===== src/rtl/atc_e_stage.sv =====
// D->E hazard-tracking pipeline stage with the mult/div busy countdown used for HI/LO stalls.
// Optional ATC_E_TNEW_EN adds the registered tnewE output (cycles until the E result is ready).
module atc_e_stage #(
  parameter int CNT_W       = 4,
  parameter int MULT_CYCLES = 5,
  parameter int DIV_CYCLES  = 10
) (
  input  logic             clk,
  input  logic             rst,
  input  logic             DEMWclr,
  input  logic             stall,
  input  logic [4:0]       ra1D,
  input  logic [4:0]       ra2D,
  input  logic [4:0]       waD,
  input  logic [2:0]       resD,
  input  logic             md_startD,
  input  logic             md_divD,
  output logic [4:0]       ra1E,
  output logic [4:0]       ra2E,
  output logic [4:0]       waE,
  output logic [2:0]       resE,
`ifdef ATC_E_TNEW_EN
  output logic [1:0]       tnewE,
`endif
  output logic             md_busy,
  output logic [CNT_W-1:0] md_cnt
);

  localparam logic [CNT_W-1:0] MULT_LOAD = CNT_W'(MULT_CYCLES);
  localparam logic [CNT_W-1:0] DIV_LOAD  = CNT_W'(DIV_CYCLES);

  logic [CNT_W-1:0] md_cnt_nxt;

  // A start is only honoured with the unit idle; a start while counting is ignored.
  always_comb begin
    md_cnt_nxt = md_cnt;
    if (md_startD && !stall && md_cnt == '0)
      md_cnt_nxt = md_divD ? DIV_LOAD : MULT_LOAD;
    else if (md_cnt != '0)
      md_cnt_nxt = md_cnt - 1'b1;
  end

  // NOTE: reset is synchronous and active-low, so it only takes effect on a clk edge;
  // the flush shares the same path because it must leave the stage in the identical state.
  always_ff @(posedge clk) begin
    if (!rst || DEMWclr) begin
      ra1E   <= '0;
      ra2E   <= '0;
      waE    <= '0;
      resE   <= '0;
      md_cnt <= '0;
    end else if (stall) begin
      // Bubble into E; the mult/div unit keeps running underneath.
      ra1E   <= '0;
      ra2E   <= '0;
      waE    <= '0;
      resE   <= '0;
      md_cnt <= md_cnt_nxt;
    end else begin
      ra1E   <= ra1D;
      ra2E   <= ra2D;
      waE    <= waD;
      resE   <= resD;
      md_cnt <= md_cnt_nxt;
    end
  end

  assign md_busy = (md_cnt != '0);

`ifdef ATC_E_TNEW_EN
  logic [1:0] tnew_d;

  always_comb begin
    tnew_d = 2'd0;
    unique case (resD)
      3'd1:    tnew_d = 2'd1;  // ALU
      3'd2:    tnew_d = 2'd2;  // DM
      3'd4:    tnew_d = 2'd1;  // MD
      default: tnew_d = 2'd0;  // NW, PC, reserved
    endcase
  end

  always_ff @(posedge clk) begin
    if (!rst || DEMWclr || stall)
      tnewE <= 2'd0;
    else
      tnewE <= tnew_d;
  end
`endif

endmodule


===== config.mk =====
export PLATFORM = asap7
export DESIGN_NAME = atc_e_stage
export DESIGN_NICKNAME = d
export VERILOG_FILES = /design/src/rtl/atc_e_stage.sv
export SDC_FILE = /design/constraint.sdc
export NUM_CORES = 1
export LEC_CHECK = 0
export ABC_AREA = 1
export BUFFER_PORTS_ARGS = -buffer_cell BUFx2_ASAP7_75t_R
export CELL_PAD_IN_SITES_DETAIL_PLACEMENT = 1
export CELL_PAD_IN_SITES_GLOBAL_PLACEMENT = 1
export CORE_MARGIN = 1.5
export CORE_UTILIZATION = 35
export CORNER = TC
export CTS_BUF_LIST = BUFx4_ASAP7_75t_R BUFx8_ASAP7_75t_R
export DETAILED_ROUTE_END_ITERATION = 8
export PLACE_DENSITY_LB_ADDON = 0.05
export SYNTH_ARGS = -nofsm -noshare
export SYNTH_HDL_FRONTEND = slang
export SYNTH_SLANG_ARGS = --single-unit

===== constraint.sdc =====
# times in ps, capacitances in fF
create_clock -name clk -period 220 [get_ports clk]
set_input_delay 44 -clock clk [delete_from_list [all_inputs] [get_ports clk]]
set_output_delay 44 -clock clk [all_outputs]
set_load 1 [all_outputs]

-- Yosys cells after proc, flatten, opt, wreduce, memory -nomap -nowiden
Index checks and enable logic that the tools add are counted.
- register bits after elaboration: 22
- latch bits: 0
- bits in writable memories: 0
- ROM bits: 0
- input bits: 24
- output and inout bits: 23
- word-level logic and storage cells: 18
- memories: 0
- add/sub/neg operators: 1
- $mul: 0
- div/mod/pow operators: 0
- magnitude comparators: 0
- equality and inequality tests: 0
- shift-type cells: 0
- mux-type cells: 3
- bitwise operators: 0
- reductions and logical operators: 9
- operators by type and width (kind ; number):
    $mux 4 ; 3
    $logic_not 4->1 ; 1
    $reduce_bool 4->1 ; 1
    $sub 4x1->4 const B ; 1
    $logic_and 1x1->1 ; 2
    $logic_not 1->1 ; 2
    $reduce_bool 2->1 ; 1
    $reduce_or 2->1 ; 1
    $logic_or 1x1->1 ; 1

-- Depth between registers and ports, before layout
Gate-level depths: netlist of the first run.
- word-level depth: 4
- gate-level depth with buffers: 6
- mapped depth without buffers: 6

-- Worst setup path before layout of the first run
Ideal clock, no wire load.
- kind: reg2reg
- from: register md_cnt[0]
- to: register md_cnt[0]
- setup time: 20.3 ps
- arrival time: 165.0 ps
- data required time: 199.7 ps
- setup slack: 34.7 ps
- cell stages (with the launch flop): 6
- path buffers: 0
- clock period less this slack: 185.3 ps
- cell sequence: DFFHQNx1 -> NAND2x2 -> NOR2x2 -> NAND3x2 -> NAND2x2 -> NOR2x1
- word-level cells in the longest chain between the ends: 3
- elaborated cells between the ends (all ways): 7
- classes of those cells: 1 x add/sub; 2 x mux; 4 x reduce/logical
- RTL lines (item ; line ; text):
    start, declared ; 26 ; output logic [CNT_W-1:0] md_cnt
    start signal, assigned ; 58 ; md_cnt <= md_cnt_nxt;
    start signal, assigned ; 64 ; md_cnt <= md_cnt_nxt;
    $sub 4x1->4 / $logic_not 4->1 (equally long branches) ; 40, 37 ;
    $mux 4 / $logic_and 1x1->1 (equally long branches) ; 39, 37 ;
    $mux 4 / $reduce_bool 2->1 (equally long branches) ; - ;
Parallel ways exist; a longest one is shown, timed or not. The select of a mux whose other input is x is not followed.
A chain may end at the register's enable or synchronous reset.

-- Worst setup path after layout of the first run
- from: register md_cnt[2]
- to: output port md_busy
- word-level cells in the longest chain between the ends: 1
- RTL lines (item ; line ; text):
    $reduce_bool 4->1 ; 68 ; assign md_busy = (md_cnt != '0);
    end, declared ; 25 ; output logic md_busy,
Every way passes these cells.

==> impl_summary.md, run 1 <==
Global routing
The first global-routing pass estimated 406 um of wire. The maximum number of pins on one net before global-route repair is 21. The via count of the first global-routing pass is 950. For this run, the total global-route usage over all layers was measured as under 10%. For this run the aggregate overflow at the end of global routing stands at 0.

Die
The initial cell density of the core is 36.3%. The y dimension of the die is 8.86 um. The number of primary I/O pins is 47.

The area of the placeable core is 33.1 sq um. The die is 8.86 um wide. The row count is 21. The floorplan step defined a die boundary enclosing just under 80 sq um.

STA
The final period utilization is 102%. The worst path in the final design needs a cycle of 225 ps, including I/O delays and setup. The transition time at the pin with the least slew margin is approximately 52 ps. The setup violation total in the final timing report is 1.

The sum of negative setup slack is -4.87 ps. The relative slew slack is 83.7%. The count of endpoints failing hold in the final timing report is 0. Between clock sinks in the finished design, the worst skew comes to 0.482 ps. The final hold slack is roughly 4.9 ps.

Once routing completed, OpenROAD measured the worst setup slack at -4.87 ps. The max-slew violation total from the final report came to 0. Setup repair after global routing could not meet its margin everywhere. Derived from the worst setup path, the maximum achievable clock frequency is ~4.4 GHz.

Worst setup path
The required arrival time at the worst endpoint is 176 ps. The worst setup path is of the flip-flop to output pin kind. STA classifies the critical path endpoint as an output pin. The signal arrival time at the worst endpoint is 181 ps. The launching element type of the critical path is a flip-flop.

The peak fanout along the critical path is 3.

Placed design
The placer's final routability congestion estimate is between 0.4 and 0.5. Including well taps, the total number of placed cells is 179. The quantity of I/O buffers inserted on ports is 46.

The HPWL reported at the end of detailed placement is about 220 um. Timing analysis after detailed placement gives a worst setup slack of 26.7 ps.

Drt
The number of vias per cell is between 4 and 5. For this block, the initial DRC count from the detailed router was 18. The aggregate routed wire length is roughly 260 um.

The detail route stage leaves a number of antenna-violating nets equal to 0. For this block, the via count after detailed routing is 891. The routed length per instance is ~1.4 um.

The first-pass iteration count of the detailed router is 2. The DRC violations left is 0.

Layout
The finished layout holds 188 standard cells, fillers aside. The proportion of layout cells with a drive suffix above 1 is 47.3%. The repair_antennas step left the layout with diodes totalling 0. Leaving out fill and tap cells, the most frequent cells in the layout are BUFx2 (44), INVx1 (25), DFFHQNx1 (22). The signed area change from the synthesized netlist to the final layout is 45.8%.

Leaving out fill and tap cells, the most frequent cell in the layout is BUFx2. At the end of the flow, the number of nets in the layout was 171.

Outcome
The flow ran to the end, but the final reports show violations. The checks that failed: negative setup slack.

Synthesis
The total nets after synthesis is 115. Summing the areas of all compound-gate instances in the mapped netlist gives a little under 3% of the synthesized area. The synthesized area per cell is 0.132 sq um. The leading register cell type out of synthesis is DFFHQNx1.

The adder and majority cell fraction of the synthesized area is 0%. Of the synthesized area, sequential elements account for 53.4%. The number of warnings issued by yosys is 1. The synthesis-stage register bit count is 22. Sorting the synthesized cells by area gives the leading types as DFFHQNx1 (53%), AND3x1 (13%), INVx1 (9.8%). The synthesized netlist devotes 2.67% of its cell area to XOR and XNOR gates. By area, the combinational part of the netlist is dominated by simple AND/OR/NAND/NOR gates. The gate count after technology mapping is 91. The area share of the largest cell type after synthesis is 53.4%. The distinct cell type count of the synthesized netlist is 15.

The synthesized netlist occupies a cell area of 12.0 sq um. The simple-gate portion of the synthesized area is between 20% and 30%. The top cell type by total area after synthesis is DFFHQNx1.

For this run, asynchronously set or reset flops after synthesis account for 0%.

Clocking
The clock drives 22 sinks. The clock tree buffer depth is 2. The tree is rooted in a BUFx4. The later pin in the worst-skew pair is clocked with a latency of 52 ps. The clock slew seen by the registers of the worst setup and hold paths is 24 ps.

Counting the buffers created by CTS gives 3. The CTS tree is built. CTS built an H-tree with a depth of 1. After clock tree synthesis, the flow added hold-fix buffers numbering 0.

Power and ir drop
The worst-case IR drop observed on VDD is 0.00905 V. Power spread over the standard cell area amounts to 13400 nW/um^2. The analysis attributes to cell leakage a power of 15.4 nW.

Job
The tool flagged a number of max-cap violations equal to 0.

Min path
The class of the tightest hold or removal check is input pin to flip-flop.
-- report_power, final --
| group | total [mW] | internal, mW | switching (mW) |
|---|---|---|---|
| clock network | 0.0632 | 0.0267 | 0.0365 |
| registers | 0.124 | 0.122 | 0.00198 |
| logic | 0.0468 | 0.0241 | 0.0227 |
-- cell type report --
type	count	area [sq um]
Inverter	28	1.28
Clock buffer	3	0.306
Multi-Input combinational cell	38	4.13
Clock inverter	1	0.0729
Fill cell	260	15.6
Timing Repair Buffer	54	4.08
Tap cell	42	1.22
Sequential cell	22	6.42
-- synthesized netlist by cell type, types with 2 or more instances --
cell type,n
DFFHQNx1,22
NOR2x1,4
XOR2x2,2
INVx1,27
NAND2x1,4
BUFx2,3
AND3x1,18
NAND2x2,3
AOI21x1,2
-- cells by family after synthesis --
family / count (synthesis)
AO/OA/AOI/OAI: 3
XOR/XNOR: 2
buffers and inverters: 31
flip-flops: 22
AND/OR/NAND/NOR: 33
-- layer usage --
layer	GRT usage, %	wire, um
M7	0	0
M6	0	0
M5	3.23	30
M4	2.73	34
M3	7.80	109
M2	7.19	85
-- critical path, stage by stage (launching register included) --
cell and delay [ps]:
DFFHQNx1 63, NAND2x1 26, NOR2x2 15, INVx2 8, BUFx3 16
-- registers in the layout (all words and copies together) (netlist names) --
register and cells:
ra1E 5, ra2E 5, waE 5, md_cnt 4, resE 3
-- stage by stage --
| step | power (mW) | area, sq um | utilization (%) |
|---|---|---|---|
| finish | 0.234 | 17.5 | 53.0 |
| global route | 0.242 | 17.5 | 53.0 |
| detailed placement | 0.171 | 16.6 | 50.3 |
| global placement | 0.171 | 16.6 | 50.3 |
| CTS | 0.235 | 17.3 | 52.3 |
| floorplan | 0.156 | 12.0 | - |
-- final timing paths --
path / start / endpoint / cells after the start / slack, ps
hold reg to reg: md_cnt[3]$_SDFFE_PP0P_ / md_cnt[3]$_SDFFE_PP0P_ / 3 / 75
hold / removal: ra1D[1] / ra1E[1]$_SDFF_PP0_ / 2 / 5
setup reg to reg: md_cnt[0]$_SDFFE_PP0P_ / md_cnt[1]$_SDFFE_PP0P_ / 6 / 32
setup / recovery: md_cnt[2]$_SDFFE_PP0P_ / md_busy / 4 / -5
-- repair_timing --
action / 4_1_cts / 5_1_grt
pin swaps: 2 / 1
resized for setup: 1 / 3
setup buffers: 3 / 2
endpoints found under the setup margin: 1 / 2
Power figures use the tool's default switching activity.
==> run 2: changes to the inputs <==
--- a/config.mk
+++ b/config.mk
@@ -10,9 +10,9 @@
 export CELL_PAD_IN_SITES_DETAIL_PLACEMENT = 1
 export CELL_PAD_IN_SITES_GLOBAL_PLACEMENT = 1
 export CORE_MARGIN = 1.5
-export CORE_UTILIZATION = 35
+export CORE_UTILIZATION = 34
 export CORNER = TC
-export CTS_BUF_LIST = BUFx4_ASAP7_75t_R BUFx8_ASAP7_75t_R
+export CTS_BUF_LIST = BUFx16f_ASAP7_75t_R
 export DETAILED_ROUTE_END_ITERATION = 8
 export PLACE_DENSITY_LB_ADDON = 0.05
 export SYNTH_ARGS = -nofsm -noshare
==> run 2 against run 1 <==
Effect of this change: worst setup slack better by 15 ps; die area is 2.0% higher; the run now ends clean; non-clock buffer count is 3 lower; largest cell class unchanged; cell area rose by 1.5%; global-route usage fell by 0.13 points; flip-flop and latch count did not move; hold slack improved by 21 ps.
==> impl_summary.md, run 2 (same netlist as run 1, synthesis figures left out) <==
Outcome
The run finished with clean final reports.

STA
The maximum clock frequency is 4.76 GHz (+7.1%). The count of endpoints failing hold in the final timing report is 0 (unchanged). The relative slew slack is 83.5% (-0.18 points).

The minimum clock period after layout was 210 ps (-15.0 ps). The setup violation total in the final timing report is 0 (-1). The transition time at the pin with the least slew margin was 52.7 ps (+0.590 ps). The max-slew violation total from the final report is 0 (unchanged). The sum of negative setup slack is 0 ps (+4.87 ps). The final hold slack is 25.6 ps (+20.7 ps). The final period utilization is 95.4% (-6.8 points).

The worst-case setup margin in the final layout is 10.1 ps (+15.0 ps). Setup repair after global routing left no endpoint under its margin. The setup clock skew after layout is 1.09 ps (+0.611 ps).

Drt
The number of vias per cell is 4.68 (-1.3%). The residual antenna-violating net count after detailed routing came to 0 (unchanged). The M3 wire length came to 102 um (-6.4%). The detailed router's first-iteration violation count is 15 (-3). The aggregate routed wire length is 255 um (-1.9%). The first-pass iteration count of the detailed router is 3 (+1). The routed length per instance came to 1.39 um (+0.21%). The total length of routed M4 wires was 27 um (-21%). The detailed-routing wirelength on M2 is 92 um (+8.2%). The number of vias after detailed routing is 861 (-3.4%).

The DRC violations left was 0 (unchanged).

Clocking
The total clock buffers created by CTS is 3 (unchanged). The number of sinks on the clock net is 22 (unchanged). The clock slew seen by the registers of the worst setup and hold paths is 11 ps (-14 ps). The cell at the root of the clock tree is BUFx16f. TritonCTS built the clock tree. The clock latency on the worst-skew pair came to 36 ps (-16 ps). The H-tree depth was 1 (unchanged). The clock tree buffer depth is 2 (unchanged).

Die
The row count is 21 (unchanged). The initial cell density of the core is 36.0% (-0.33 points). The die width is 8.94 um (+0.97%). The y dimension of the die came to 8.94 um (+0.97%). The number of primary I/O pins came to 47 (unchanged). The full die area came to 80.0 sq um (+2.0%). The area of the placeable core is 33.4 sq um (+0.93%).

Layout
The number of nets in the layout is 168 (-1.8%). The filler cell count in the final layout is 235 (-9.6%). In the layout the commonest cells are BUFx2 (46), INVx1 (27), DFFHQNx1 (22). The most common cell after layout, fill and taps aside is BUFx2. Compared with the post-synthesis result, the final layout area differs by 47.9%.

The proportion of layout cells with a drive suffix above 1 is 44.4% (-2.9 points). The largest registers in the layout are ra1E (5), ra2E (5), waE (5). The final instance area is 17.8 sq um (+1.5%). The total inserted antenna cells came to 0 (unchanged).

Worst setup path
The signal arrival time at the worst endpoint is 166 ps (-15 ps). The required arrival time at the worst endpoint is 176 ps (about the same). The category of the most critical setup path is flip-flop to output pin. The peak fanout along the critical path was 3 (unchanged).

The sort of element at the end of the critical path is an output pin. The biggest cell delay along the critical path is 61 ps (-2 ps). STA classifies the critical path startpoint as a flip-flop.

The cell with the largest stage delay on the worst path is DFFHQNx1. The critical path goes through NAND2x2 -> NOR2x2 -> INVx1 -> BUFx2.

Global routing
The overflow left after global routing is 0 (unchanged). The via count of the first global-routing pass came to 923 (-2.8%). The overall global routing resource usage was 4.08% (-0.13 points).

The maximum number of pins on one net before global-route repair is 21 (unchanged). The wire length of the first global-routing pass came to 400 um (-1.5%).

Job
The number of maximum-capacitance violations is 0 (unchanged).

Power and ir drop
The power density over cell area was 17300 nW/um^2 (+29%). The post-layout total power is 0.307 mW (+31%). The static leakage came to 15.9 nW (+2.8%). The peak supply drop is 0.00966 V (+6.7%).

Min path
The class of the tightest hold or removal check is input pin to flip-flop.

Placed design
The placer's final routability congestion estimate is 0.490 (+0.47%). The HPWL reported at the end of detailed placement was 216 um (-0.73%). The quantity of I/O buffers inserted on ports is 46 (unchanged). The cell area reported after detailed placement is 16.6 sq um (unchanged). The setup slack at placement came to 23.8 ps (-2.86 ps).
-- run 2: cell types whose count changed in the layout (fill, tap and decap cells not counted), sizes merged --
cell / delta
INV: -1
BUF: -3
-- run 2: area by class of cell --
cell class                      instances  area [sq um]  area share (%)
Clock buffer                            3         0.962            5.41
Inverter                               28          1.25            7.05
Multi-Input combinational cell         38          4.13            23.2
Sequential cell                        22          6.42            36.1
Tap cell                               42          1.22            6.89
Timing Repair Buffer                   51          3.79            21.3
-- run 2: final timing paths --
kind | slack (ps) | depth (start not counted) | endpoint | start
max | 10 | 4 | md_busy | md_cnt[1]$_SDFFE_PP0P_
min | 26 | 2 | ra1E[4]$_SDFF_PP0_ | ra1D[4]
max reg2reg | 35 | 6 | md_cnt[0]$_SDFFE_PP0P_ | md_cnt[1]$_SDFFE_PP0P_
min reg2reg | 72 | 3 | md_cnt[3]$_SDFFE_PP0P_ | md_cnt[3]$_SDFFE_PP0P_
-- run 2: where the power goes --
part | internal [mW] | total, mW | switching (mW)
Sequential | 0.125 | 0.127 | 0.00199
Clock | 0.0945 | 0.136 | 0.0419
Combinational | 0.0219 | 0.0435 | 0.0217
-- run 2: repair_timing --
item / CTS / global route
gates resized for setup: 0 / 0
hold buffers: 0 / 0
setup buffers: 2 / 0
endpoints found under the setup margin: 1 / 0
-- run 2: per-stage QoR --
step	std cells	util (%)
2_1_floorplan	91	-
3_3_place_gp	179	49.8
3_5_place_dp	179	49.8
4_1_cts	184	53.3
5_1_grt	184	53.3
6_report	184	53.3
-- run 2: layer usage --
metal  share of wire (%)  GRT usage, %  vias to the layer above
M3                    40          7.04                       50
M1                     -             -                      366
M2                    36          7.70                      416
M6                     0             0                        0
M7                     0             0                        -
M4                    11          2.45                       29
M5                    12          3.26                        0
-- run 2: worst max-delay path, delay by kind of cell (launching register included) --
kind	cells	cell delay [ps]
DFF	1	61
buffers and inverters	2	28
and+or+nand+nor	2	40
==> run 3: changes to the inputs <==
--- a/config.mk
+++ b/config.mk
@@ -15,6 +15,8 @@
 export CTS_BUF_LIST = BUFx16f_ASAP7_75t_R
 export DETAILED_ROUTE_END_ITERATION = 8
 export PLACE_DENSITY_LB_ADDON = 0.05
+export RECOVER_POWER = 50
+export SLEW_MARGIN = 20
 export SYNTH_ARGS = -nofsm -noshare
 export SYNTH_HDL_FRONTEND = slang
 export SYNTH_SLANG_ARGS = --single-unit
==> run 3 against run 2 <==
Effect of this change: clock power hardly changed; non-clock buffer count stayed put; worst setup slack hardly changed; clock-buffer cell count stayed put; clock skew hardly changed; critical path depth stayed put; largest power group unchanged; sequential share of layout area hardly changed; register-to-register slack hardly changed; highest routed layer unchanged; power hardly changed; flip-flop and latch count stayed put.
==> impl_summary.md, run 3 (same netlist as run 1, synthesis figures left out) <==
Outcome
The run finished with clean final reports.

STA
The relative slew slack is 75.6% (-7.9 points). The max-slew violation total from the final report is 0 (unchanged). The transition time at the pin with the least slew margin is 78.0 ps (+25.3 ps). The maximum clock frequency was 4.76 GHz (about the same). The worst-case setup margin in the final layout was 10.1 ps (-0.0277 ps). The count of endpoints failing hold in the final timing report is 0 (unchanged). The minimum clock period after layout is 210 ps (+0.0277 ps). The final hold slack is 25.6 ps (-0.00140 ps). Setup repair after global routing left no endpoint under its margin. The sum of negative setup slack came to 0 ps (unchanged). The final period utilization is 95.4% (about the same). The setup clock skew after layout is 1.09 ps (+0.0000600 ps).

The setup violation total in the final timing report is 0 (unchanged).

Global routing
The overflow left after global routing was 0 (unchanged). The overall global routing resource usage is 4.08% (unchanged). The via count of the first global-routing pass was 923 (unchanged). The maximum number of pins on one net before global-route repair is 21 (unchanged). The wire length of the first global-routing pass is 400 um (unchanged).

Layout
The number of nets in the layout came to 168 (unchanged). The footprint of the flip-flops and latches is 6.42 sq um (unchanged). The total inserted antenna cells is 0 (unchanged). The proportion of layout cells with a drive suffix above 1 was 44.4% (unchanged). The filler cell count in the final layout is 236 (+0.43%).

The signed area change from the synthesized netlist to the final layout is 47.8% (about the same). The area occupied by multi-input gates is 4.13 sq um (unchanged). The utilization after layout is 53.2% (about the same). The most common cell after layout, fill and taps aside is BUFx2.

The largest registers in the layout are ra1E (5), ra2E (5), waE (5). The non-filler instance count after layout was 184 (unchanged). In the layout the commonest cells are BUFx2 (47), INVx1 (27), DFFHQNx1 (22). The final instance area is 17.8 sq um (about the same).

Worst setup path
The depth of the most critical reg-to-reg path is 6 (unchanged). The peak fanout along the critical path came to 3 (unchanged). The category of the most critical setup path is flip-flop to output pin. The signal arrival time at the worst endpoint is 166 ps (about the same). STA classifies the critical path endpoint as an output pin.

The required arrival time at the worst endpoint is 176 ps (about the same). The worst setup path is launched from a flip-flop.

Placed design
The setup slack at placement is 23.8 ps (unchanged). The number of instances in the placed design is 179 (unchanged). The HPWL reported at the end of detailed placement is 216 um (unchanged).

The cell area reported after detailed placement is 16.6 sq um (unchanged). The placer's final routability congestion estimate came to 0.490 (unchanged). The quantity of I/O buffers inserted on ports was 46 (unchanged).

Drt
The M3 wire length is 104 um (+2.0%). The detailed router's first-iteration violation count is 21 (+6). The first-pass iteration count of the detailed router is 3 (unchanged). The detailed-routing wirelength on M2 is 92 um (unchanged). The total length of routed M4 wires came to 28 um (+3.7%).

The routed length per instance is 1.39 um (+0.39%). The residual antenna-violating net count after detailed routing is 0 (unchanged). The number of vias per cell is 4.67 (-0.23%). The DRC violations left is 0 (unchanged). The aggregate routed wire length is 256 um (+0.39%). The number of vias after detailed routing is 859 (-0.23%).

Power and ir drop
The post-layout total power is 0.307 mW (about the same). The peak supply drop is 0.00966 V (about the same). The static leakage came to 15.8 nW (-0.26%).

The power density over cell area came to 17300 nW/um^2 (+0.11%).

Clocking
The clock latency on the worst-skew pair came to 36 ps (about the same). The number of sinks on the clock net was 22 (unchanged). The count of hold buffers inserted by post-cts repair was 0 (unchanged). The clock slew seen by the registers of the worst setup and hold paths is 11 ps (about the same).

The H-tree depth was 1 (unchanged). The clock tree buffer depth is 2 (unchanged). The count of instances resized after the clock tree is built is 0 (unchanged).

The cell at the root of the clock tree is BUFx16f. The CTS tree is built. The total clock buffers created by CTS is 3 (unchanged).

Min path
In this run the worst hold path is classified as input pin to flip-flop. The number of cells traversed by the worst hold path is 2 (unchanged).

Die
The full die area was 80.0 sq um (unchanged). The die width is 8.94 um (unchanged). The initial cell density of the core is 36.0% (unchanged). The row count was 21 (unchanged). The area of the placeable core is 33.4 sq um (unchanged). The y dimension of the die is 8.94 um (unchanged).

The number of primary I/O pins was 47 (unchanged).

Job
The number of maximum-capacitance violations is 0 (unchanged).
-- run 3: cell count changes in the layout (fill, tap and decap cells not counted) --
cell and change:
BUFx2 +1, BUFx3 -1
-- run 3: final timing paths --
check / start / end / slack (ps)
worst max-delay path: md_cnt[1]$_SDFFE_PP0P_ / md_busy / 10
worst min register to register: md_cnt[3]$_SDFFE_PP0P_ / md_cnt[3]$_SDFFE_PP0P_ / 72
worst min-delay path: ra1D[4] / ra1E[4]$_SDFF_PP0_ / 26
worst max register to register: md_cnt[1]$_SDFFE_PP0P_ / md_cnt[0]$_SDFFE_PP0P_ / 34
-- run 3: layout make-up --
cell class / instances / share of cell area, %
Sequential cell: 22 / 36.1
Multi-Input combinational cell: 38 / 23.2
Timing Repair Buffer: 51 / 21.3
Inverter: 28 / 7.06
Tap cell: 42 / 6.90
Clock buffer: 3 / 5.42
-- run 3: what timing repair did --
action / CTS / global route
setup endpoints to repair: 1 / 0
hold endpoints to repair: 0 / 0
setup buffers: 2 / 0
-- run 3: where the power goes --
group          internal [mW]  switching [mW]
Combinational         0.0218          0.0217
Sequential             0.125         0.00199
Clock                 0.0945          0.0421
-- run 3: metal layers --
layer | share of wire (%) | track usage [%] | vias to the layer above
M7 | 0 | 0 | -
M1 | - | - | 366
M3 | 41 | 7.04 | 52
M2 | 36 | 7.70 | 412
M6 | 0 | 0 | 0
M4 | 11 | 2.45 | 29
M5 | 12 | 3.26 | 0
-- run 3: critical path, cell delays in order (launching register included) --
cell and delay [ps]:
DFFHQNx1 61, NAND2x2 24, NOR2x2 16, INVx1 9
BUFx2 18
